This design was run with modified .lib files in place of the original ASAP7 PDK's. Gate delays, capacitances and power were changed (see the excerpt below), so these are not the results of the original ASAP7. The PDK's .lef, .gds and wire RC files are unchanged.

<file path="src/rtl/br_redirect_ctrl_pkg.sv">
// Shared definitions for the branch redirect controller: FSM state encoding,
// default widths and the target alignment mask used by BR_MISALIGN_CHK_EN builds.
package br_redirect_ctrl_pkg;

  localparam int ADDR_W_DEF  = 64;
  localparam int MAX_OUT_DEF = 4;

  localparam logic [1:0] ST_IDLE     = 2'd0;
  localparam logic [1:0] ST_FLUSH    = 2'd1;
  localparam logic [1:0] ST_REDIRECT = 2'd2;
  localparam logic [1:0] ST_EXC      = 2'd3;

  // Instruction fetch targets must be word aligned.
  localparam logic [1:0] MISALIGN_MASK = 2'b11;

  function automatic logic tgt_misaligned(input logic [1:0] lsb);
    return (lsb & MISALIGN_MASK) != 2'b00;
  endfunction

endpackage

</file>
<file path="src/rtl/br_redirect_ctrl_if.sv">
// Signal bundle between the EX branch unit, the IF fetch logic and the redirect
// controller; master is the controller side, slave is the pipeline side.
interface br_redirect_ctrl_if
  import br_redirect_ctrl_pkg::*;
#(
  parameter int ADDR_W = ADDR_W_DEF
) ();

  logic              ex_valid_i;
  logic              br_e_i;
  logic [ADDR_W-1:0] br_addr_i;
  logic              ex_stall_o;
  logic              flush_o;
  logic              redirect_valid_o;
  logic              redirect_ready_i;
  logic [ADDR_W-1:0] redirect_pc_o;
  logic              fetch_req_fire_i;
  logic              fetch_rsp_fire_i;
  logic              drop_rsp_o;
  logic              misalign_exc_o;
  logic [ADDR_W-1:0] misalign_tval_o;

  modport master (
    input  ex_valid_i, br_e_i, br_addr_i, redirect_ready_i,
           fetch_req_fire_i, fetch_rsp_fire_i,
    output ex_stall_o, flush_o, redirect_valid_o, redirect_pc_o,
           drop_rsp_o, misalign_exc_o, misalign_tval_o
  );

  modport slave (
    output ex_valid_i, br_e_i, br_addr_i, redirect_ready_i,
           fetch_req_fire_i, fetch_rsp_fire_i,
    input  ex_stall_o, flush_o, redirect_valid_o, redirect_pc_o,
           drop_rsp_o, misalign_exc_o, misalign_tval_o
  );

endinterface

</file>
<file path="src/rtl/br_redirect_ctrl_fetch_inflight_cnt.sv">
// In-flight fetch counter plus wrong-path drop counter; flags responses that
// belong to fetches issued before the most recent redirect.
module br_redirect_ctrl_fetch_inflight_cnt
  import br_redirect_ctrl_pkg::*;
#(
  parameter int MAX_OUT = MAX_OUT_DEF
) (
  input  logic clock,
  input  logic reset_n,
  input  logic req_fire_i,
  input  logic rsp_fire_i,
  input  logic load_drop_i,
  output logic drop_rsp_o
);

  localparam int              CNT_W   = $clog2(MAX_OUT + 1);
  localparam logic [CNT_W-1:0] CNT_MAX = CNT_W'(MAX_OUT);

  logic [CNT_W-1:0] out_cnt_q, out_cnt_d;
  logic [CNT_W-1:0] drop_cnt_q, drop_cnt_d;

  assign drop_rsp_o = rsp_fire_i && (drop_cnt_q != '0);

  always_comb begin
    out_cnt_d = out_cnt_q;
    if (req_fire_i && !rsp_fire_i && (out_cnt_q != CNT_MAX)) begin
      out_cnt_d = out_cnt_q + CNT_W'(1);
    end else if (!req_fire_i && rsp_fire_i && (out_cnt_q != '0)) begin
      out_cnt_d = out_cnt_q - CNT_W'(1);
    end
  end

  // On a redirect everything still in flight after this cycle is wrong-path;
  // a response landing in the accept cycle enters IF/ID and dies with the flush.
  always_comb begin
    drop_cnt_d = drop_cnt_q;
    if (load_drop_i) begin
      drop_cnt_d = out_cnt_d;
    end else if (drop_rsp_o) begin
      drop_cnt_d = drop_cnt_q - CNT_W'(1);
    end
  end

  always_ff @(posedge clock or negedge reset_n) begin
    if (!reset_n) begin
      out_cnt_q  <= '0;
      drop_cnt_q <= '0;
    end else begin
      out_cnt_q  <= out_cnt_d;
      drop_cnt_q <= drop_cnt_d;
    end
  end

endmodule

</file>
<file path="src/rtl/br_redirect_ctrl.sv">
// Front-end redirect sequencer: captures a taken branch target from EX, flushes
// IF/ID, hands the target to fetch and drops wrong-path responses.
// Optional target alignment exception is enabled with `define BR_MISALIGN_CHK_EN.
module br_redirect_ctrl
  import br_redirect_ctrl_pkg::*;
#(
  parameter int ADDR_W  = ADDR_W_DEF,
  parameter int MAX_OUT = MAX_OUT_DEF
) (
  input  logic               clock,
  input  logic               reset_n,
  br_redirect_ctrl_if.master bus
);

  logic [1:0]        state_q, state_d;
  logic [ADDR_W-1:0] tgt_q, tgt_d;
  logic              accept;
  logic              in_exc;

  assign accept = (state_q == ST_IDLE) && bus.ex_valid_i && bus.br_e_i;

  always_comb begin
    state_d = state_q;
    tgt_d   = tgt_q;
    case (state_q)
      ST_IDLE: begin
        if (accept) begin
          tgt_d = bus.br_addr_i;
`ifdef BR_MISALIGN_CHK_EN
          state_d = tgt_misaligned(bus.br_addr_i[1:0]) ? ST_EXC : ST_FLUSH;
`else
          state_d = ST_FLUSH;
`endif
        end
      end
      ST_FLUSH:    state_d = ST_REDIRECT;
      ST_REDIRECT: if (bus.redirect_ready_i) state_d = ST_IDLE;
      default:     state_d = ST_IDLE;
    endcase
  end

  always_ff @(posedge clock or negedge reset_n) begin
    if (!reset_n) begin
      state_q <= ST_IDLE;
      tgt_q   <= '0;
    end else begin
      state_q <= state_d;
      tgt_q   <= tgt_d;
    end
  end

`ifdef BR_MISALIGN_CHK_EN
  assign in_exc              = (state_q == ST_EXC);
  assign bus.misalign_exc_o  = in_exc;
  assign bus.misalign_tval_o = in_exc ? tgt_q : '0;
`else
  assign in_exc              = 1'b0;
  assign bus.misalign_exc_o  = 1'b0;
  assign bus.misalign_tval_o = '0;
`endif

  // All outputs decode from registered state so reset clears them at once.
  assign bus.ex_stall_o       = (state_q != ST_IDLE);
  assign bus.flush_o          = (state_q == ST_FLUSH) || in_exc;
  assign bus.redirect_valid_o = (state_q == ST_REDIRECT);
  assign bus.redirect_pc_o    = (state_q == ST_REDIRECT) ? tgt_q : '0;

  br_redirect_ctrl_fetch_inflight_cnt #(
    .MAX_OUT (MAX_OUT)
  ) u_inflight (
    .clock       (clock),
    .reset_n     (reset_n),
    .req_fire_i  (bus.fetch_req_fire_i),
    .rsp_fire_i  (bus.fetch_rsp_fire_i),
    .load_drop_i (accept),
    .drop_rsp_o  (bus.drop_rsp_o)
  );

endmodule

</file>
<file path="src/flat_wrapper.sv">
// flat-port wrapper written by rule: the top's interface ports become plain ports
module br_redirect_ctrl_flat import br_redirect_ctrl_pkg::*;
#(
  parameter int ADDR_W  = ADDR_W_DEF,
  parameter int MAX_OUT = MAX_OUT_DEF
)
  (clock, reset_n, bus_ex_valid_i, bus_br_e_i, bus_br_addr_i, bus_redirect_ready_i, bus_fetch_req_fire_i, bus_fetch_rsp_fire_i, bus_ex_stall_o, bus_flush_o, bus_redirect_valid_o, bus_redirect_pc_o, bus_drop_rsp_o, bus_misalign_exc_o, bus_misalign_tval_o);
  br_redirect_ctrl_if #(.ADDR_W(ADDR_W)) bus_i ();
  input  logic clock;
  input  logic reset_n;
  input wire logic [$bits(bus_i.ex_valid_i)-1:0] bus_ex_valid_i;
  input wire logic [$bits(bus_i.br_e_i)-1:0] bus_br_e_i;
  input wire logic [$bits(bus_i.br_addr_i)-1:0] bus_br_addr_i;
  input wire logic [$bits(bus_i.redirect_ready_i)-1:0] bus_redirect_ready_i;
  input wire logic [$bits(bus_i.fetch_req_fire_i)-1:0] bus_fetch_req_fire_i;
  input wire logic [$bits(bus_i.fetch_rsp_fire_i)-1:0] bus_fetch_rsp_fire_i;
  output wire logic [$bits(bus_i.ex_stall_o)-1:0] bus_ex_stall_o;
  output wire logic [$bits(bus_i.flush_o)-1:0] bus_flush_o;
  output wire logic [$bits(bus_i.redirect_valid_o)-1:0] bus_redirect_valid_o;
  output wire logic [$bits(bus_i.redirect_pc_o)-1:0] bus_redirect_pc_o;
  output wire logic [$bits(bus_i.drop_rsp_o)-1:0] bus_drop_rsp_o;
  output wire logic [$bits(bus_i.misalign_exc_o)-1:0] bus_misalign_exc_o;
  output wire logic [$bits(bus_i.misalign_tval_o)-1:0] bus_misalign_tval_o;
  assign bus_i.ex_valid_i = bus_ex_valid_i;
  assign bus_i.br_e_i = bus_br_e_i;
  assign bus_i.br_addr_i = bus_br_addr_i;
  assign bus_i.redirect_ready_i = bus_redirect_ready_i;
  assign bus_i.fetch_req_fire_i = bus_fetch_req_fire_i;
  assign bus_i.fetch_rsp_fire_i = bus_fetch_rsp_fire_i;
  assign bus_ex_stall_o = bus_i.ex_stall_o;
  assign bus_flush_o = bus_i.flush_o;
  assign bus_redirect_valid_o = bus_i.redirect_valid_o;
  assign bus_redirect_pc_o = bus_i.redirect_pc_o;
  assign bus_drop_rsp_o = bus_i.drop_rsp_o;
  assign bus_misalign_exc_o = bus_i.misalign_exc_o;
  assign bus_misalign_tval_o = bus_i.misalign_tval_o;
  br_redirect_ctrl #(.ADDR_W(ADDR_W), .MAX_OUT(MAX_OUT)) u_core (.clock(clock), .reset_n(reset_n), .bus(bus_i));
endmodule
</file>
<file path="config.mk">
export PLATFORM = asap7
export DESIGN_NAME = br_redirect_ctrl_flat
export DESIGN_NICKNAME = d
export VERILOG_FILES = /design/src/rtl/br_redirect_ctrl_pkg.sv /design/src/rtl/br_redirect_ctrl_if.sv /design/src/rtl/br_redirect_ctrl_fetch_inflight_cnt.sv /design/src/rtl/br_redirect_ctrl.sv /design/src/flat_wrapper.sv
export SDC_FILE = /design/constraint.sdc
export NUM_CORES = 1
export LEC_CHECK = 0
export ABC_AREA = 1
export ABC_CLOCK_PERIOD_IN_PS = 740
export BUFFER_PORTS_ARGS = -buffer_cell BUFx2_ASAP7_75t_R
export CAP_MARGIN = 25
export CORE_ASPECT_RATIO = 1.2
export CORE_MARGIN = 0.75
export CORE_UTILIZATION = 53
export CORNER = TC
export CTS_CLUSTER_SIZE = 8
export DETAILED_ROUTE_END_ITERATION = 16
export GPL_TIMING_DRIVEN = 0
export HOLD_SLACK_MARGIN = 2.0
export PLACE_DENSITY = 0.95
export SKIP_LAST_GASP = 1
export SLEW_MARGIN = 25
export SYNTH_ARGS = -nofsm -noshare
export SYNTH_HDL_FRONTEND = slang
export SYNTH_SLANG_ARGS = --single-unit
export TC_NLDM_LIB_FILES = /design/modified/asap7sc7p5t_AO_RVT_TT_nldm_211120.lib /design/modified/asap7sc7p5t_INVBUF_RVT_TT_nldm_220122.lib /design/modified/asap7sc7p5t_OA_RVT_TT_nldm_211120.lib /design/modified/asap7sc7p5t_SIMPLE_RVT_TT_nldm_211120.lib /design/modified/asap7sc7p5t_SEQ_RVT_TT_nldm_220123.lib
</file>
<file path="constraint.sdc">
# times in ps, capacitances in fF
create_clock -name clock -period 740 [get_ports clock]
set_input_delay 222 -clock clock [delete_from_list [all_inputs] [get_ports clock]]
set_output_delay 222 -clock clock [all_outputs]
set_load 0.5 [all_outputs]
</file>
<file path="asap7_excerpts/config.mk">
# From asap7/config.mk (excerpt)
# The design's config.mk overrides what is set with ?=.
export DONT_USE_CELLS          = *x1p*_ASAP7* *xp*_ASAP7*
export DONT_USE_CELLS          += SDF* ICG*
export MIN_ROUTING_LAYER       ?= M2
export MIN_CLK_ROUTING_LAYER   ?= M4
export MAX_ROUTING_LAYER       ?= M7
</file>
<file path="asap7_excerpts/tech.lef">
# From asap7/lef/asap7_tech_1x_201209.lef (excerpt)
LAYER M1
  TYPE ROUTING ;
  DIRECTION VERTICAL ;
  PITCH 0.036 ;
  WIDTH 0.018 ;
END M1
LAYER M2
  TYPE ROUTING ;
  DIRECTION HORIZONTAL ;
  WIDTH 0.018 ;
  PITCH 0.045 0.036 ;
END M2
LAYER M3
  TYPE ROUTING ;
  DIRECTION VERTICAL ;
  PITCH 0.036 ;
  WIDTH 0.018 ;
END M3
LAYER M4
  TYPE ROUTING ;
  DIRECTION HORIZONTAL ;
  PITCH 0.048 ;
  WIDTH 0.024 ;
END M4
LAYER M5
  TYPE ROUTING ;
  DIRECTION VERTICAL ;
  PITCH 0.048 ;
  WIDTH 0.024 ;
END M5
LAYER M6
  TYPE ROUTING ;
  DIRECTION HORIZONTAL ;
  PITCH 0.064 ;
  WIDTH 0.032 ;
END M6
LAYER M7
  TYPE ROUTING ;
  DIRECTION VERTICAL ;
  PITCH 0.064 ;
  WIDTH 0.032 ;
  TYPE ROUTING ;
  DIRECTION VERTICAL ;
END M7
# From asap7/lef/asap7sc7p5t_28_R_1x_220121a.lef (excerpt)
SITE asap7sc7p5t
  CLASS CORE ;
  SIZE 0.054 BY 0.270 ;
END asap7sc7p5t
</file>
<file path="asap7_excerpts/setRC.tcl">
# From asap7/setRC.tcl (excerpt)
# Resistance in kohm and capacitance in fF, per um of wire. Final timing uses extracted values instead.
set_layer_rc -layer M2 -resistance 4.62311E-02 -capacitance 1.84542E-01
set_layer_rc -layer M3 -resistance 3.63251E-02 -capacitance 1.53955E-01
set_layer_rc -layer M4 -resistance 2.03083E-02 -capacitance 1.89434E-01
set_layer_rc -layer M5 -resistance 1.93005E-02 -capacitance 1.71593E-01
set_layer_rc -layer M6 -resistance 1.18619E-02 -capacitance 1.76146E-01
set_layer_rc -layer M7 -resistance 1.25311E-02 -capacitance 1.47030E-01
set_wire_rc -signal -resistance 3.23151E-02 -capacitance 1.73323E-01
set_wire_rc -clock -resistance 5.13971E-02 -capacitance 1.44549E-01
</file>
<file path="asap7_excerpts/modified/cells.lib">
/* Modified .lib (not the original ASAP7 values) */
/* An excerpt, not the whole library; the values are the modified ones that the flow read. Cells:
   for some kinds of gate, the type with the most instances after synthesis of run 1. It also covers
   part of the worst setup path after synthesis of run 1. Delay tables are given for some arcs of
   that path, cut to the rows and columns near its slews and loads. Of an arc's conditions, only
   those that set its delay on the path are kept. Further tables are examples, with their first few
   index points only. Units and nominal conditions, the same in each file, are given once. Other
   cells, attributes and tables are omitted. */
/* /design/modified/asap7sc7p5t_INVBUF_RVT_TT_nldm_220122.lib (modified) */
library (asap7sc7p5t_INVBUF_RVT_TT_nldm_211120) {
  delay_model : table_lookup;
  capacitive_load_unit (1,ff);
  leakage_power_unit : "1pW";
  time_unit : "1ps";
  voltage_unit : "1V";
  input_threshold_pct_fall : 50;
  input_threshold_pct_rise : 50;
  nom_voltage : 0.7;
  output_threshold_pct_fall : 50;
  output_threshold_pct_rise : 50;
  slew_lower_threshold_pct_fall : 10;
  slew_lower_threshold_pct_rise : 10;
  slew_upper_threshold_pct_fall : 90;
  slew_upper_threshold_pct_rise : 90;
  lu_table_template (delay_template_7x7_x1) {
    variable_1 : input_net_transition;
    variable_2 : total_output_net_capacitance;
  }
  cell (BUFx2_ASAP7_75t_R) {
    area : 0.0729;
    leakage_power () {
      value : 237.381;
    }
    pin (Y) {
      direction : output;
      function : "A";
      timing () {
        related_pin : "A";
        timing_sense : positive_unate;
        timing_type : combinational;
        cell_rise (delay_template_7x7_x1) {
          index_1 ("5, 10, 20");
          index_2 ("1.44, 2.88, 5.76");
          values ( \
            "17.9961, 21.5194, 27.8686", \
            "19.8851, 23.3345, 29.7999", \
            "23.3181, 26.7908, 33.1119" \
          );
        }
      }
    }
    pin (A) {
      direction : input;
      capacitance : 0.678534;
      rise_capacitance : 0.678534;
      fall_capacitance : 0.678472;
    }
  }
  cell (INVx1_ASAP7_75t_R) {
    area : 0.04374;
    leakage_power () {
      value : 112.549;
    }
    pin (Y) {
      direction : output;
      function : "!A";
      timing () {
        related_pin : "A";
        timing_sense : negative_unate;
        timing_type : combinational;
        cell_rise (delay_template_7x7_x1) {
          index_1 ("10, 20, 40");
          index_2 ("0.72, 1.44");
          values ( \
            "6.08955, 8.13113", \
            "8.11524, 10.688", \
            "10.9829, 14.489" \
          );
        }
      }
    }
    pin (A) {
      direction : input;
      capacitance : 0.712917;
      rise_capacitance : 0.712917;
      fall_capacitance : 0.712594;
    }
  }
}
/* /design/modified/asap7sc7p5t_OA_RVT_TT_nldm_211120.lib (modified) */
library (asap7sc7p5t_OA_RVT_TT_nldm_211120) {
  lu_table_template (delay_template_7x7_x1) {
    variable_1 : input_net_transition;
    variable_2 : total_output_net_capacitance;
  }
  power_lut_template (power_template_7x7_x1) {
    variable_1 : input_transition_time;
    variable_2 : total_output_net_capacitance;
  }
  cell (OA21x2_ASAP7_75t_R) {
    area : 0.10206;
    leakage_power () {
      value : 328.971;
    }
    pin (Y) {
      direction : output;
      function : "(A1 * B) + (A2 * B)";
      internal_power () {
        related_pin : "B";
        when : "(!A1 * A2)";
        rise_power (power_template_7x7_x1) {
          index_1 ("5, 10, 20");
          index_2 ("1.44, 2.88");
          values ( \
            "0.257448, 0.269889", \
            "0.25196, 0.264026", \
            "0.245757, 0.251343" \
          );
        }
      }
    }
    pin (A1) {
      direction : input;
      capacitance : 0.604606;
      rise_capacitance : 0.596388;
      fall_capacitance : 0.604606;
    }
    pin (A2) {
      direction : input;
      capacitance : 0.637531;
      rise_capacitance : 0.636477;
      fall_capacitance : 0.637531;
    }
    pin (B) {
      direction : input;
      capacitance : 0.624193;
      rise_capacitance : 0.624193;
      fall_capacitance : 0.615971;
    }
  }
  cell (OAI21x1_ASAP7_75t_R) {
    area : 0.11664;
    pin (Y) {
      direction : output;
      function : "(!A1 * !A2) + (!B)";
      timing () {
        related_pin : "B";
        timing_sense : negative_unate;
        timing_type : combinational;
        when : "(!A1 * A2)";
        cell_fall (delay_template_7x7_x1) {
          index_1 ("5, 10");
          index_2 ("2.88, 5.76");
          values ( \
            "9.18023, 14.3738", \
            "10.1441, 15.3871" \
          );
        }
      }
    }
    pin (A1) {
      direction : input;
      capacitance : 1.21252;
      rise_capacitance : 1.21252;
      fall_capacitance : 1.19578;
    }
    pin (A2) {
      direction : input;
      capacitance : 1.03822;
      rise_capacitance : 1.03822;
      fall_capacitance : 1.03814;
    }
    pin (B) {
      direction : input;
      capacitance : 1.36325;
      rise_capacitance : 1.36092;
      fall_capacitance : 1.36325;
    }
  }
}
/* /design/modified/asap7sc7p5t_SIMPLE_RVT_TT_nldm_211120.lib (modified) */
library (asap7sc7p5t_SIMPLE_RVT_TT_nldm_211120) {
  lu_table_template (delay_template_7x7_x1) {
    variable_1 : input_net_transition;
    variable_2 : total_output_net_capacitance;
  }
  power_lut_template (power_template_7x7_x1) {
    variable_1 : input_transition_time;
    variable_2 : total_output_net_capacitance;
  }
  cell (NAND2x1_ASAP7_75t_R) {
    area : 0.08748;
    leakage_power () {
      value : 140.503;
    }
    pin (Y) {
      direction : output;
      function : "(!A) + (!B)";
      timing () {
        related_pin : "A";
        timing_sense : negative_unate;
        timing_type : combinational;
        cell_rise (delay_template_7x7_x1) {
          index_1 ("5, 10");
          index_2 ("0.72, 1.44");
          values ( \
            "6.74512, 8.67185", \
            "7.86013, 9.8501" \
          );
        }
      }
      internal_power () {
        related_pin : "B";
        rise_power (power_template_7x7_x1) {
          index_1 ("5, 10, 20");
          index_2 ("0.72, 1.44, 2.88");
          values ( \
            "0.335438, 0.348782, 0.359589", \
            "0.322242, 0.332696, 0.344789", \
            "0.309187, 0.317142, 0.329191" \
          );
        }
      }
    }
    pin (A) {
      direction : input;
      capacitance : 0.92087;
      rise_capacitance : 0.92087;
      fall_capacitance : 0.887193;
    }
    pin (B) {
      direction : input;
      capacitance : 0.921008;
      rise_capacitance : 0.919624;
      fall_capacitance : 0.921008;
    }
  }
  cell (NOR2x1_ASAP7_75t_R) {
    area : 0.08748;
    leakage_power () {
      value : 121.453;
    }
    pin (Y) {
      direction : output;
      function : "(!A * !B)";
      timing () {
        related_pin : "A";
        timing_sense : negative_unate;
        timing_type : combinational;
        cell_rise (delay_template_7x7_x1) {
          index_1 ("5, 10");
          index_2 ("0.72, 1.44, 2.88");
          values ( \
            "10.9205, 14.2217, 20.7252", \
            "12.6897, 16.017, 22.5543" \
          );
        }
      }
    }
    pin (A) {
      direction : input;
      capacitance : 1.07146;
      rise_capacitance : 1.03121;
      fall_capacitance : 1.07146;
    }
    pin (B) {
      direction : input;
      capacitance : 1.08838;
      rise_capacitance : 1.08838;
      fall_capacitance : 1.08574;
    }
  }
  cell (OR3x1_ASAP7_75t_R) {
    area : 0.08748;
    leakage_power () {
      value : 158.058;
    }
    pin (Y) {
      direction : output;
      function : "(A) + (B) + (C)";
      timing () {
        related_pin : "A";
        timing_sense : positive_unate;
        timing_type : combinational;
        cell_rise (delay_template_7x7_x1) {
          index_1 ("5, 10");
          index_2 ("0.72, 1.44");
          values ( \
            "13.3047, 16.365", \
            "14.9804, 18.0349" \
          );
        }
      }
    }
    pin (A) {
      direction : input;
      capacitance : 0.709811;
      rise_capacitance : 0.709811;
      fall_capacitance : 0.707294;
    }
    pin (B) {
      direction : input;
      capacitance : 0.663674;
      rise_capacitance : 0.650092;
      fall_capacitance : 0.663674;
    }
    pin (C) {
      direction : input;
      capacitance : 0.664018;
      rise_capacitance : 0.649168;
      fall_capacitance : 0.664018;
    }
  }
  cell (TIEHIx1_ASAP7_75t_R) {
    area : 0.04374;
    leakage_power () {
      value : 1.95534;
    }
    pin (H) {
      direction : output;
      function : "1";
    }
  }
  cell (XOR2x2_ASAP7_75t_R) {
    area : 0.16038;
    leakage_power () {
      value : 555.164;
    }
    pin (Y) {
      direction : output;
      function : "(A * !B) + (!A * B)";
      timing () {
        related_pin : "A";
        timing_sense : positive_unate;
        timing_type : combinational;
        when : "!B";
        cell_rise (delay_template_7x7_x1) {
          index_1 ("5, 10, 20");
          index_2 ("1.44, 2.88");
          values ( \
            "14.3343, 16.7654", \
            "15.085, 17.5144", \
            "16.4769, 18.8949" \
          );
        }
      }
    }
    pin (A) {
      direction : input;
      capacitance : 0.764295;
      rise_capacitance : 0.696492;
      fall_capacitance : 0.764295;
    }
    pin (B) {
      direction : input;
      capacitance : 0.806786;
      rise_capacitance : 0.806786;
      fall_capacitance : 0.8004;
    }
  }
}
/* /design/modified/asap7sc7p5t_SEQ_RVT_TT_nldm_220123.lib (modified) */
library (asap7sc7p5t_SEQ_RVT_TT_nldm_220123) {
  lu_table_template (delay_template_7x7) {
    variable_1 : input_net_transition;
    variable_2 : total_output_net_capacitance;
  }
  power_lut_template (passive_power_template_7x1) {
    variable_1 : input_transition_time;
  }
  cell (DFFASRHQNx1_ASAP7_75t_R) {
    area : 0.37908;
    leakage_power () {
      value : 450.146;
    }
    pin (QN) {
      direction : output;
      function : "IQN";
      timing () {
        related_pin : "CLK";
        timing_sense : non_unate;
        timing_type : rising_edge;
        cell_rise (delay_template_7x7) {
          index_1 ("5, 10, 20");
          index_2 ("0.72, 1.44, 2.88");
          values ( \
            "38.9774, 42.9192, 49.4012", \
            "40.2881, 44.2287, 50.7151", \
            "42.8382, 46.7919, 53.2714" \
          );
        }
      }
    }
    pin (CLK) {
      direction : input;
      capacitance : 0.421238;
      rise_capacitance : 0.421238;
      fall_capacitance : 0.419597;
      internal_power () {
        when : "(!D * !RESETN * !SETN * !QN)";
        rise_power (passive_power_template_7x1) {
          index_1 ("5, 10, 20");
          values ( \
            "0.256333, 0.253544, 0.248859" \
          );
        }
      }
    }
    pin (D) {
      direction : input;
      capacitance : 0.511128;
      rise_capacitance : 0.511128;
      fall_capacitance : 0.508467;
    }
    pin (RESETN) {
      direction : input;
      capacitance : 0.673209;
      rise_capacitance : 0.673209;
      fall_capacitance : 0.670965;
    }
    pin (SETN) {
      direction : input;
      capacitance : 0.9823;
      rise_capacitance : 0.980288;
      fall_capacitance : 0.9823;
    }
    ff (IQN,IQNN) {
      clear : "!SETN";
      clocked_on : "CLK";
      next_state : "!D";
      preset : "!RESETN";
    }
  }
}
</file>
# results with the modified .lib
Word level (Yosys, flattened, before mapping):

Cells that the tools add are included.

* flip-flop bits (word level): 72
* bits in latches: 0
* RAM bits: 0
* memory bits (read-only): 0
* input port bits: 71
* output and inout port bits: 133
* word-level logic and storage cells: 36
* memories: 0

* add/subtract/negate cells: 3
* $mul: 0
* div/mod/pow operators: 0
* $lt $le $gt $ge: 0
* equal/unequal tests: 5
* shift operators: 0
* mux-type cells: 8
* bitwise logic cells: 0
* reduce and logical (&&, ||, !) cells: 16

Operators by type and width (count)
* 64-bit 2-to-1 mux: 1
* 3-bit 2-to-1 mux: 4
* 1-bit logical AND: 7
* 2-bit case mux with 3 select lines: 1
* 3-bit nonzero test: 2
* 3-bit by 1-bit subtractor with 3-bit output, second input constant: 2
* 2-bit 2-to-1 mux: 2
* 2-bit AND reduction: 2
* 2-bit nonzero test: 2
* 3-bit by 1-bit adder with 3-bit output, second input constant: 1
* 3-bit inequality test, second input constant: 1
* 2-bit by 1-bit equality test with 1-bit output, second input constant: 1
* 2-bit equality test, second input constant: 1
* 1-bit logical NOT: 2
* 2-bit logical NOT: 1
* 2-bit by 1-bit inequality test with 1-bit output, second input constant: 1
* 2-bit inequality test, second input constant: 1

Longest topological paths before layout:

Gate-level depths: netlist of run 1.

* depth in word-level cells: 6
* depth in mapped cells: 8
* depth with buffers taken out: 8

Cells and area by module:

Synthesis of run 1 repeated with hierarchy kept, for this count alone.

* cells, all modules: 610
* area, all modules: 71.544 um^2

By module, submodules not included
* br_redirect_ctrl: times used 1, cells each 559, area an instance 65.041 um^2, seq. area each 25.019 um^2
* br_redirect_ctrl_fetch_inflight_cnt: times used 1, cells each 51, area an instance 6.503 um^2, seq. area each 2.274 um^2

Least setup slack after synthesis of run 1:

Ideal clock, no wire load.

* path kind: input -> output
* start: in bus_fetch_rsp_fire_i
* end: out bus_drop_rsp_o
* arrival: 238.3 ps
* data required time: 518.0 ps
* path slack: 279.7 ps
* stages: 2
* path buffers: 0
* cells stage by stage: OAI21x1 -> INVx1

* longest elaborated chain between the ends: 1

RTL lines
* start, declared: line flat_wrapper.sv:16 `input wire logic [$bits(bus_i.fetch_rsp_fire_i)-1:0] bus_fetch_rsp_fire_i;`
* 1-bit logical AND: line br_redirect_ctrl_fetch_inflight_cnt.sv:22 `assign drop_rsp_o = rsp_fire_i && (drop_cnt_q != '0);`
* end, declared: line flat_wrapper.sv:21 `output wire logic [$bits(bus_i.drop_rsp_o)-1:0] bus_drop_rsp_o;`

Every way passes these cells.

Worst setup path in the final report of run 1:

Ends and elaborated chain as after synthesis.

Use of the excerpt's cells after synthesis of run 1:

Instances and area
* BUFx2: count 81, total area 5.905 um^2
* INVx1: count 80, total area 3.499 um^2
* NAND2x1: count 74, total area 6.474 um^2
* DFFASRHQNx1: count 72, total area 27.294 um^2
* OR3x1: count 67, total area 5.861 um^2
* OA21x2: count 65, total area 6.634 um^2
* OAI21x1: count 8, total area 0.933 um^2
* XOR2x2: count 3, total area 0.481 um^2
* NOR2x1: count 1, total area 0.087 um^2
* TIEHIx1: count 1, total area 0.044 um^2
* types not in the excerpt (9): count 21, total area 2.668 um^2
* total: count 473, total area 59.880 um^2

Slew, load and delay along the worst setup path after synthesis of run 1:

Ideal clock, no wire load.

* path kind: input -> output
* arrival at the input port: 222.0 ps

Arcs
* OAI21x1: arc B -> Y, transitions rise -> fall, input slew 0.0 ps, fanout 4, output load 3.57 fF, arc delay 9.4 ps, output arrival 231.4 ps
* INVx1: arc A -> Y, transitions fall -> rise, input slew 17.5 ps, fanout 1, output load 0.50 fF, arc delay 6.9 ps, output arrival 238.3 ps

* arrival: 238.3 ps
* data required time: 518.0 ps
* path slack: 279.7 ps

# results with the modified .lib
==> results of run 1 <==
[layout by cell type (no fill, tap or decap), drive strengths merged]
cell type / count
OAI22: 1
TIEHI: 72
OR3: 67
OAI21: 8
INV: 80
OA21: 65
TIELO: 65
XNOR2: 1
OR2: 1
DFFASRHQN: 72
NAND3: 3
XOR2: 3
BUF: 248
NAND2: 75
NOR2: 1
[sequential cells by signal (all words and copies together) (netlist names)]
register and flops:
u_core.tgt_q 64, u_core.state_q 2, u_core.u_inflight.out_cnt_q 3, u_core.u_inflight.drop_cnt_q 3
[cells in the mapped netlist, drive strengths merged]
cell | number | share of area (%)
BUF | 94 | 13
DFFASRHQN | 72 | 46
INV | 80 | 5.8
NAND2 | 75 | 11
NAND3 | 3 | 0.80
NOR2 | 1 | 0.15
OA21 | 65 | 11
OAI21 | 8 | 1.6
OAI22 | 1 | 0.24
OR2 | 1 | 0.15
OR3 | 67 | 9.8
TIEHI | 1 | 0.073
TIELO | 1 | 0.073
XNOR2 | 1 | 0.27
XOR2 | 3 | 0.80
[power by group]
group / internal, uW / switching, uW
sequential: 144 / 26.2
combinational: 118 / 68.5
clock: 45.7 / 37.6
total: 308 / 132
[worst max-delay path, stage by stage]
cell and delay [ps]:
BUFx2 21, OAI21x1 14, INVx1 8, BUFx2 18
[kinds of logic (layout without fill, tap and decap cells)]
family	Yosys count	in the layout
and+or+nand+nor	147	147
AOI/OAI and AO/OA	74	74
DFF	72	72
buffers and inverters	174	328
xor gates and xnor gates	4	4
other	2	137
[layer usage]
layer  part of all wire (%)  track usage [%]  up-vias
M3                       50             22.8      401
M2                       30             21.2     2365
M4                       13             4.80      136
M6                        0                0        0
M5                      7.7             6.46        0
M7                        0                0        -
M1                        -                -     1822
[metrics by stage]
step / setup WS (ps) / hold slack (ps) / area [sq um] / total power [uW] / utilization, %
finish: 234 / 48.5 / 80.0 / 440 / 73.0
floorplan: 280 / 47.7 / 65.8 / 318 / -
global route: 219 / 49.8 / 80.0 / 454 / 73.0
detailed placement: 234 / 48.5 / 78.3 / 359 / 71.4
global placement: 234 / 48.3 / 78.3 / 355 / 71.4
CTS: 232 / 48.5 / 80.0 / 440 / 73.0
[cell type report]
class	count	area (sq um)
multi-input cells	225	21.5
inverters	80	3.50
flip-flops and latches	72	27.3
plain buffers	94	7.51
tie cells	137	5.99
well taps	84	2.45
clock buffers	16	1.74
repair buffers	138	10.1
fillers	564	29.6
[how the worst max path moves through the flow]
stage | startpoint | to | slack, ps | depth (start not counted)
3_3_place_gp | bus_fetch_rsp_fire_i | bus_drop_rsp_o | 234 | 4
6_report | bus_fetch_rsp_fire_i | bus_drop_rsp_o | 234 | 4
4_1_cts | u_core.state_q[1] | bus_redirect_pc_o[23] | 232 | 5
5_1_grt | u_core.state_q[1] | bus_redirect_pc_o[18] | 219 | 5
3_5_place_dp | bus_fetch_rsp_fire_i | bus_drop_rsp_o | 234 | 4
2_1_floorplan | bus_fetch_rsp_fire_i | bus_drop_rsp_o | 280 | 2
==> flow_summary.json, run 1 <==
{
  "seq_area_frac_synth_pct": 45.6,
  "finalCriticalPeriod_ps": 506,
  "critical_path.max_fanout": 4,
  "synth_comb_area_leader": "simple AND/OR/NAND/NOR gates",
  "clk_pin_slew_ps": 20,
  "wl_m2_microns": 392,
  "finClkSkew_ps": 4.30,
  "via_per_inst": 5.58,
  "htree_levels": 3,
  "r2r-start": "u_core.state_q[1]",
  "antenna_cells": 0,
  "peakVddDrop_mv": 2.57,
  "wl_m3_microns": 660,
  "die_w_microns": 11.2,
  "dp_hpwl_microns": 1050,
  "cts_max_path_buffers": 2,
  "synthSimpleGateAreaFrac_pct": 21.9,
  "power.density_mw_per_mm2": 5500,
  "grt_max_degree": 73,
  "crit_path_end_kind": "output pin",
  "maxCapViolCount": 0,
  "arrival_ps": 284,
  "design.die.area_sq_um": 147,
  "drtPass1Iterations": 2,
  "fin_tns_setup_ps": 0,
  "design.core.area_sq_um": 110,
  "num_vias": 4724,
  "grt_pass1_wl_microns": 2140,
  "placedCellCount": 830,
  "whs_endpoint": "u_core.tgt_q[45]",
  "initial_utilization_pct": 54.6,
  "fmax_ghz": 1.98,
  "die_h_microns": 13.1,
  "fin_nets": 828,
  "syn_inst": 473,
  "hp-start": "u_core.tgt_q[45]",
  "finalSetupViolCount": 0,
  "synthAdderAreaFrac_pct": 0,
  "relSlewSlack_pct": 26.1,
  "netlist_area_sq_um": 59.9,
  "wirelength_microns": 1330,
  "synthXorXnorAreaFrac_pct": 1.07,
  "gp_congestion": 0.562,
  "rsz0062_at_grt": "no",
  "grt_pass1_vias": 4803,
  "syn_avg_cell_area_sq_um": 0.127,
  "hold_class": "reg -> reg",
  "final_hold_viol_count": 0,
  "ys_warn_count": 1,
  "clock_sinks": 72,
  "cts-buffers-inserted": 9,
  "cts_resized": 0,
  "worst_pin_slew_ps": 236,
  "top_level_ports": 204,
  "path_class": "in -> out",
  "outcome": "finished clean",
  "ff2ff_setup_slack_ps": 534,
  "drc": 0,
  "postRouteAntennaNets": 0,
  "start_kind": "primary input",
  "r2r_end": "u_core.tgt_q[3]",
  "cts-root-buf": "BUFx4",
  "m4_length_microns": 168,
  "routedWlPerCell_microns": 1.57,
  "synth_compound_area_share_pct": 12.9,
  "ys_ff_latch": 72,
  "cts_tree": "built",
  "p_leak_uw": 0.105,
  "required_ps": 518,
  "cts_setup_buffers": 0,
  "fin_cells": 846,
  "clk_latency_ps": 68,
  "num_rows": 42,
  "min_path_cells": 2,
  "yosysUniqueCellTypes": 19,
  "cts_hold_buffers": 0,
  "areaGrowthSynthToFinish_pct": 33.7,
  "grtUsageTotal_pct": 11.2,
  "min_period_over_period_pct": 68.4,
  "drt_iter0_markers": 54,
  "io_buffers": 138,
  "slew_violations": 0,
  "grt.overflow.total": 0,
  "ff2ff_path_depth": 6,
  "drive_gt1_share_pct": 41.9
}
Power figures use the tool's default switching activity.
==> inputs of run 2 (changes only) <==
ABC_CLOCK_PERIOD_IN_PS = 500   (was 740)
CORE_UTILIZATION = 50   (was 53)
PLACE_DENSITY = 0.91   (was 0.95)
clock period = 500 ps   (was 740 ps; I/O delays follow)
# results with the modified .lib
==> run 2 against run 1 <==
Against the previous run:
- critical path depth up 1
- sequential cell count unchanged
- combinational power up 48%
- first-iteration DRC count down 30%
- die area up 5.2%
==> flow_summary.json, run 2 (synthesis results as in run 1) <==
{
  "clock_sinks": 72,
  "cts-root-buf": "BUFx4",
  "routedWlPerCell_microns": 1.51,
  "num_vias": 4652,
  "comb_power_share_pct": 42.6,
  "path_common_cell": "BUFx2",
  "num_rows": 44,
  "fin_cells": 850,
  "fin_tns_setup_ps": 0,
  "regMostFlops": "u_core.tgt_q",
  "grtUsageTotal_pct": 10.1,
  "initial_utilization_pct": 50.7,
  "finClkSkew_ps": 4.01,
  "largest_register_ffs": 64,
  "cts-buffers-inserted": 9,
  "final_hold_viol_count": 0,
  "sequentialPowerShare_pct": 38.9,
  "grt_pass1_vias": 4594,
  "start_kind": "flip-flop",
  "placedInstanceArea_sq_um": 78.4,
  "path_class": "reg -> out",
  "arrival_ps": 285,
  "fmax_ghz": 2.30,
  "cp_slowest_stage_delay_ps": 60,
  "via_per_inst": 5.47,
  "finalSetupViolCount": 0,
  "grt_max_degree": 73,
  "placedCellCount": 834,
  "grt_pass1_wl_microns": 2030,
  "top_regs": "u_core.tgt_q (64), u_core.u_inflight.drop_cnt_q (3), u_core.u_inflight.out_cnt_q (3)",
  "cts_resized": 0,
  "areaGrowthSynthToFinish_pct": 33.8,
  "ff2ff_path_depth": 6,
  "use_m3_pct": 20.6,
  "relSlewSlack_pct": 33.3,
  "final-seq-area_sq_um": 27.3,
  "fin_nets": 828,
  "postRouteAntennaNets": 0,
  "fin_ws_ps": 64.6,
  "rsz0062_at_grt": "no",
  "final_cell_mix": "BUFx2 (219), INVx1 (80), NAND2x1 (74)",
  "outcome": "finished clean",
  "drtPass1Iterations": 3,
  "busiest_layer": "M3",
  "worstPathCellList": "BUFx2 > BUFx2 > OR3x1 > INVx1 > BUFx2",
  "antenna_cells": 0,
  "clk_pin_slew_ps": 23,
  "clk_latency_ps": 67,
  "multiInputGateArea_sq_um": 21.5,
  "netSwitchingPower_uw": 194,
  "min_path_cells": 2,
  "hold_class": "reg -> reg",
  "io_buffers": 138,
  "finalCoreUtilization_pct": 67.9,
  "drt_iter0_markers": 38,
  "power_frac_clock_pct": 18.6,
  "dp_hpwl_microns": 1010,
  "htree_levels": 3,
  "p_leak_uw": 0.105,
  "internal_power_uw": 453,
  "grt.overflow.total": 0,
  "worst_pin_slew_ps": 213,
  "finalCriticalPeriod_ps": 435,
  "required_ps": 350,
  "fin_area_sq_um": 80.1,
  "grt_util_m4_pct": 4.39,
  "crit_path_end_kind": "output pin",
  "design.die.area_sq_um": 155,
  "design.core.area_sq_um": 118,
  "power.density_mw_per_mm2": 8080,
  "peakVddDrop_mv": 2.72,
  "cts_max_path_buffers": 2,
  "min_period_over_period_pct": 87.1,
  "die_w_microns": 11.5,
  "cts_setup_buffers": 0,
  "ff2ff_setup_slack_ps": 292,
  "cts_hold_buffers": 0,
  "slew_violations": 0,
  "critical_path.max_fanout": 10,
  "wirelength_microns": 1280,
  "top_level_ports": 204,
  "die_h_microns": 13.5,
  "maxCapViolCount": 0,
  "drive_gt1_share_pct": 41.9,
  "final_common_cell": "BUFx2",
  "critPathSlowestCell": "DFFASRHQNx1",
  "gp_congestion": 0.596,
  "netSwitchingFraction_pct": 30.0,
  "drc": 0,
  "cts_tree": "built",
  "m2_usage_pct": 19.9,
  "dp_slack_ps": 137,
  "fill_cells": 645
}
run 2: cell types whose count changed in the layout (fill, tap and decap cells not counted):
cell    before  now
BUFx10       1    0
BUFx2      220  219
BUFx4f       2    3
BUFx5        2    3
run 2: cell type report:
type	count	share of cell area (%)
Clock buffer	16	2.11
Sequential cell	72	34.1
Tie cell	137	7.48
Buffer	94	9.37
Inverter	80	4.37
Tap cell	88	3.20
Timing Repair Buffer	138	12.6
Multi-Input combinational cell	225	26.8
run 2: path summary, 6_finish.rpt:
check,to,from
setup / recovery,bus_redirect_pc_o[16],u_core.state_q[1]
hold / removal,u_core.tgt_q[49],u_core.tgt_q[49]
setup reg to reg,u_core.tgt_q[0],u_core.state_q[1]
hold reg to reg,u_core.tgt_q[49],u_core.tgt_q[49]
max in group asynchronous,u_core.tgt_q[54],reset_n
min in group asynchronous,u_core.u_inflight.drop_cnt_q[2],reset_n
run 2: worst max-delay path: cells and delay by family, from the launching register on:
| family | cells | cell delay, ps |
|---|---|---|
| buffers and inverters | 4 | 118 |
| flip-flops | 1 | 60 |
| AND/OR/NAND/NOR | 1 | 36 |
run 2: power groups by stage:
stage               sequential, uW  clock [uW]  combinational, uW
global route                   254         127                288
finish                         251         120                276
detailed placement             256           0                274
global placement               254           0                271
CTS                            251         122                276
floorplan                      251           0                219
run 2: metrics by stage:
stage               hold WS [ps]  total power [uW]
global route                49.6               669
global placement            48.4               525
detailed placement          48.8               530
CTS                         48.5               649
floorplan                   47.7               470
finish                      48.6               647
run 2: layer usage:
metal	part of all wire [%]	routed length, microns
M2	33	422
M3	48	616
M4	12	153
M5	6.8	87
M6	0	0
M7	0	0
==> inputs of run 3 (changes only) <==
ABC_AREA = not set   (was 1)
CORE_UTILIZATION = 49   (was 50)
PLACE_DENSITY = 0.9   (was 0.91)
# results with the modified .lib
==> run 3 against run 2 <==
Against the previous run:
- wire length decreased by 6.8%
- clock power increased by 16%
- synthesized cell count decreased by 15%
- total power decreased by 11%
- sequential share of layout area increased by 1.3 points
- clock-buffer cell count decreased by 1
==> flow_summary.json, run 3 <==
{
  "ys_warn_count": 1,
  "largest_register_ffs": 64,
  "top_regs": "u_core.tgt_q (64), u_core.u_inflight.drop_cnt_q (3), u_core.u_inflight.out_cnt_q (3)",
  "cts_hold_buffers": 0,
  "yosys-top-cells-area": "DFFASRHQNx1 (48%), NOR2x1 (20%), BUFx2 (9.4%)",
  "grt_pass1_wl_microns": 1880,
  "via_per_inst": 5.39,
  "maxCapViolCount": 0,
  "syn_avg_cell_area_sq_um": 0.142,
  "htree_levels": 3,
  "path_common_cell": "BUFx2",
  "path_class": "reg -> out",
  "power.density_mw_per_mm2": 7480,
  "synth_compound_area_share_pct": 13.3,
  "synth_area_leader_cell": "DFFASRHQNx1",
  "cts_setup_buffers": 0,
  "drtPass1Iterations": 2,
  "grt_pass1_vias": 4166,
  "synthAdderAreaFrac_pct": 0,
  "finClkSkew_ps": 4.11,
  "ff2ff_setup_slack_ps": 258,
  "num_rows": 43,
  "die_h_microns": 13.3,
  "postRouteAntennaNets": 0,
  "crit_path_end_kind": "output pin",
  "grt_max_degree": 73,
  "fmax_ghz": 2.24,
  "relSlewSlack_pct": 29.8,
  "peakVddDrop_mv": 3.55,
  "synth_top_area_share_pct": 48.1,
  "drive_gt1_share_pct": 38.4,
  "gp_congestion": 0.558,
  "cts_max_path_buffers": 2,
  "ys_top_cells_by_count": "NOR2x1 (129), BUFx2 (73), DFFASRHQNx1 (72)",
  "antenna_cells": 0,
  "synthArstFlopShare_pct": 100,
  "syn_inst": 401,
  "arrival_ps": 296,
  "grtUsageTotal_pct": 9.76,
  "ff2ff_path_depth": 7,
  "cts_resized": 0,
  "placedCellCount": 760,
  "crit_family": "buffers and inverters",
  "dp_hpwl_microns": 950,
  "fin_nets": 756,
  "cts_tree": "built",
  "drc": 0,
  "p_leak_uw": 0.0985,
  "cp_slowest_stage_delay_ps": 56,
  "synthSimpleGateAreaFrac_pct": 22.9,
  "wirelength_microns": 1190,
  "crit_cells": 6,
  "clock_sinks": 72,
  "netlist_area_sq_um": 56.8,
  "areaGrowthSynthToFinish_pct": 36.1,
  "slew_violations": 0,
  "final_common_cell": "BUFx2",
  "worst_pin_slew_ps": 225,
  "top_level_ports": 204,
  "critPathSlowestCell": "BUFx2",
  "hold_class": "reg -> reg",
  "required_ps": 350,
  "fin_tns_setup_ps": 0,
  "grt.overflow.total": 0,
  "num_vias": 4183,
  "critical_path.max_fanout": 10,
  "worstPathCellList": "INVx1 > NAND2x1 > BUFx2 > BUFx2 > NOR2x1 > BUFx2",
  "clk_latency_ps": 68,
  "initial_utilization_pct": 50.0,
  "routedWlPerCell_microns": 1.54,
  "yosysUniqueCellTypes": 27,
  "regMostFlops": "u_core.tgt_q",
  "drt_iter0_markers": 72,
  "synth_comb_area_leader": "simple AND/OR/NAND/NOR gates",
  "clk_pin_slew_ps": 23,
  "final_hold_viol_count": 0,
  "cts-buffers-inserted": 9,
  "synth_most_common_cell": "NOR2x1",
  "design.die.area_sq_um": 151,
  "yosys_most_used_dff": "DFFASRHQNx1",
  "synthXorXnorAreaFrac_pct": 0.565,
  "final_cell_mix": "BUFx2 (211), NOR2x1 (129), DFFASRHQNx1 (72), TIEHIx1 (72), TIELOx1 (65)",
  "cts-root-buf": "BUFx4",
  "rsz0062_at_grt": "no",
  "start_kind": "flip-flop",
  "fin_cells": 776,
  "seq_area_frac_synth_pct": 48.1,
  "finalCriticalPeriod_ps": 446,
  "critPathBufInv": 4,
  "ys_ff_latch": 72,
  "io_buffers": 138,
  "outcome": "finished clean",
  "design.core.area_sq_um": 113,
  "finalSetupViolCount": 0,
  "min_period_over_period_pct": 89.3,
  "min_path_cells": 2,
  "die_w_microns": 11.3
}
-- run 3: changes by cell type after synthesis, sizes merged, moves of 2 or more --
cell | before | now
OAI21 | 8 | 3
AND3 | 0 | 4
OA211 | 0 | 3
NAND3 | 3 | 0
AO21 | 0 | 65
OR3 | 67 | 4
INV | 80 | 11
OA21 | 65 | 6
BUF | 94 | 88
NAND2 | 75 | 5
AND4 | 0 | 2
NOR2 | 1 | 129
-- run 3: layout make-up --
type	count	area, sq um
tie cells	137	5.99
plain buffers	88	8.03
fillers	575	36.2
inverters	11	0.525
clock inverters	1	0.0729
repair buffers	138	10.1
well taps	86	2.51
multi-input cells	228	20.8
clock buffers	15	1.92
flip-flops and latches	72	27.3
-- run 3: path summary, 6_finish.rpt --
check	start	to
worst max-delay path	u_core.state_q[1]	bus_redirect_pc_o[21]
worst min-delay path	u_core.tgt_q[23]	u_core.tgt_q[23]
worst max register to register	u_core.state_q[0]	u_core.tgt_q[7]
worst min register to register	u_core.tgt_q[23]	u_core.tgt_q[23]
max in group asynchronous	reset_n	u_core.tgt_q[47]
min in group asynchronous	reset_n	u_core.u_inflight.out_cnt_q[2]
-- run 3: cell families (layout without fill, tap and decap cells) --
| kind of cell | Yosys count | in the layout |
|---|---|---|
| xor gates and xnor gates | 2 | 2 |
| AOI/OAI and AO/OA | 79 | 79 |
| DFF | 72 | 72 |
| and+or+nand+nor | 147 | 147 |
| buffers and inverters | 99 | 253 |
| other | 2 | 137 |
-- run 3: where the power goes --
part | internal (uW) | switching, uW | leakage, uW
clock | 81.6 | 57.2 | 0.00456
combinational | 115 | 82.5 | 0.0748
sequential | 197 | 44.9 | 0.0191
-- run 3: per-stage QoR --
step	area, sq um	util [%]	total power [uW]	hold slack, ps	setup WS (ps)
6_report	77.3	68.1	578	50.7	53.7
5_1_grt	77.3	68.1	598	51.8	39.9
4_1_cts	77.3	68.1	579	50.5	53.5
3_5_place_dp	75.3	66.3	442	50.9	95.8
3_3_place_gp	75.2	66.3	437	50.7	97.3
2_1_floorplan	62.7	-	392	49.5	161
-- run 3: worst min-delay path: stages (launching register included) --
cell and delay, ps:
DFFASRHQNx1 48, NAND2x1 7, OA21x2 9
-- run 3: routing by layer --
metal | GRT usage (%) | wire length, microns | up-vias
M3 | 18.9 | 569 | 310
M1 | - | - | 1635
M2 | 19.2 | 365 | 2108
M6 | 0 | 0 | 0
M7 | 0 | 0 | -
M4 | 5.25 | 169 | 128
M5 | 5.05 | 87 | 2
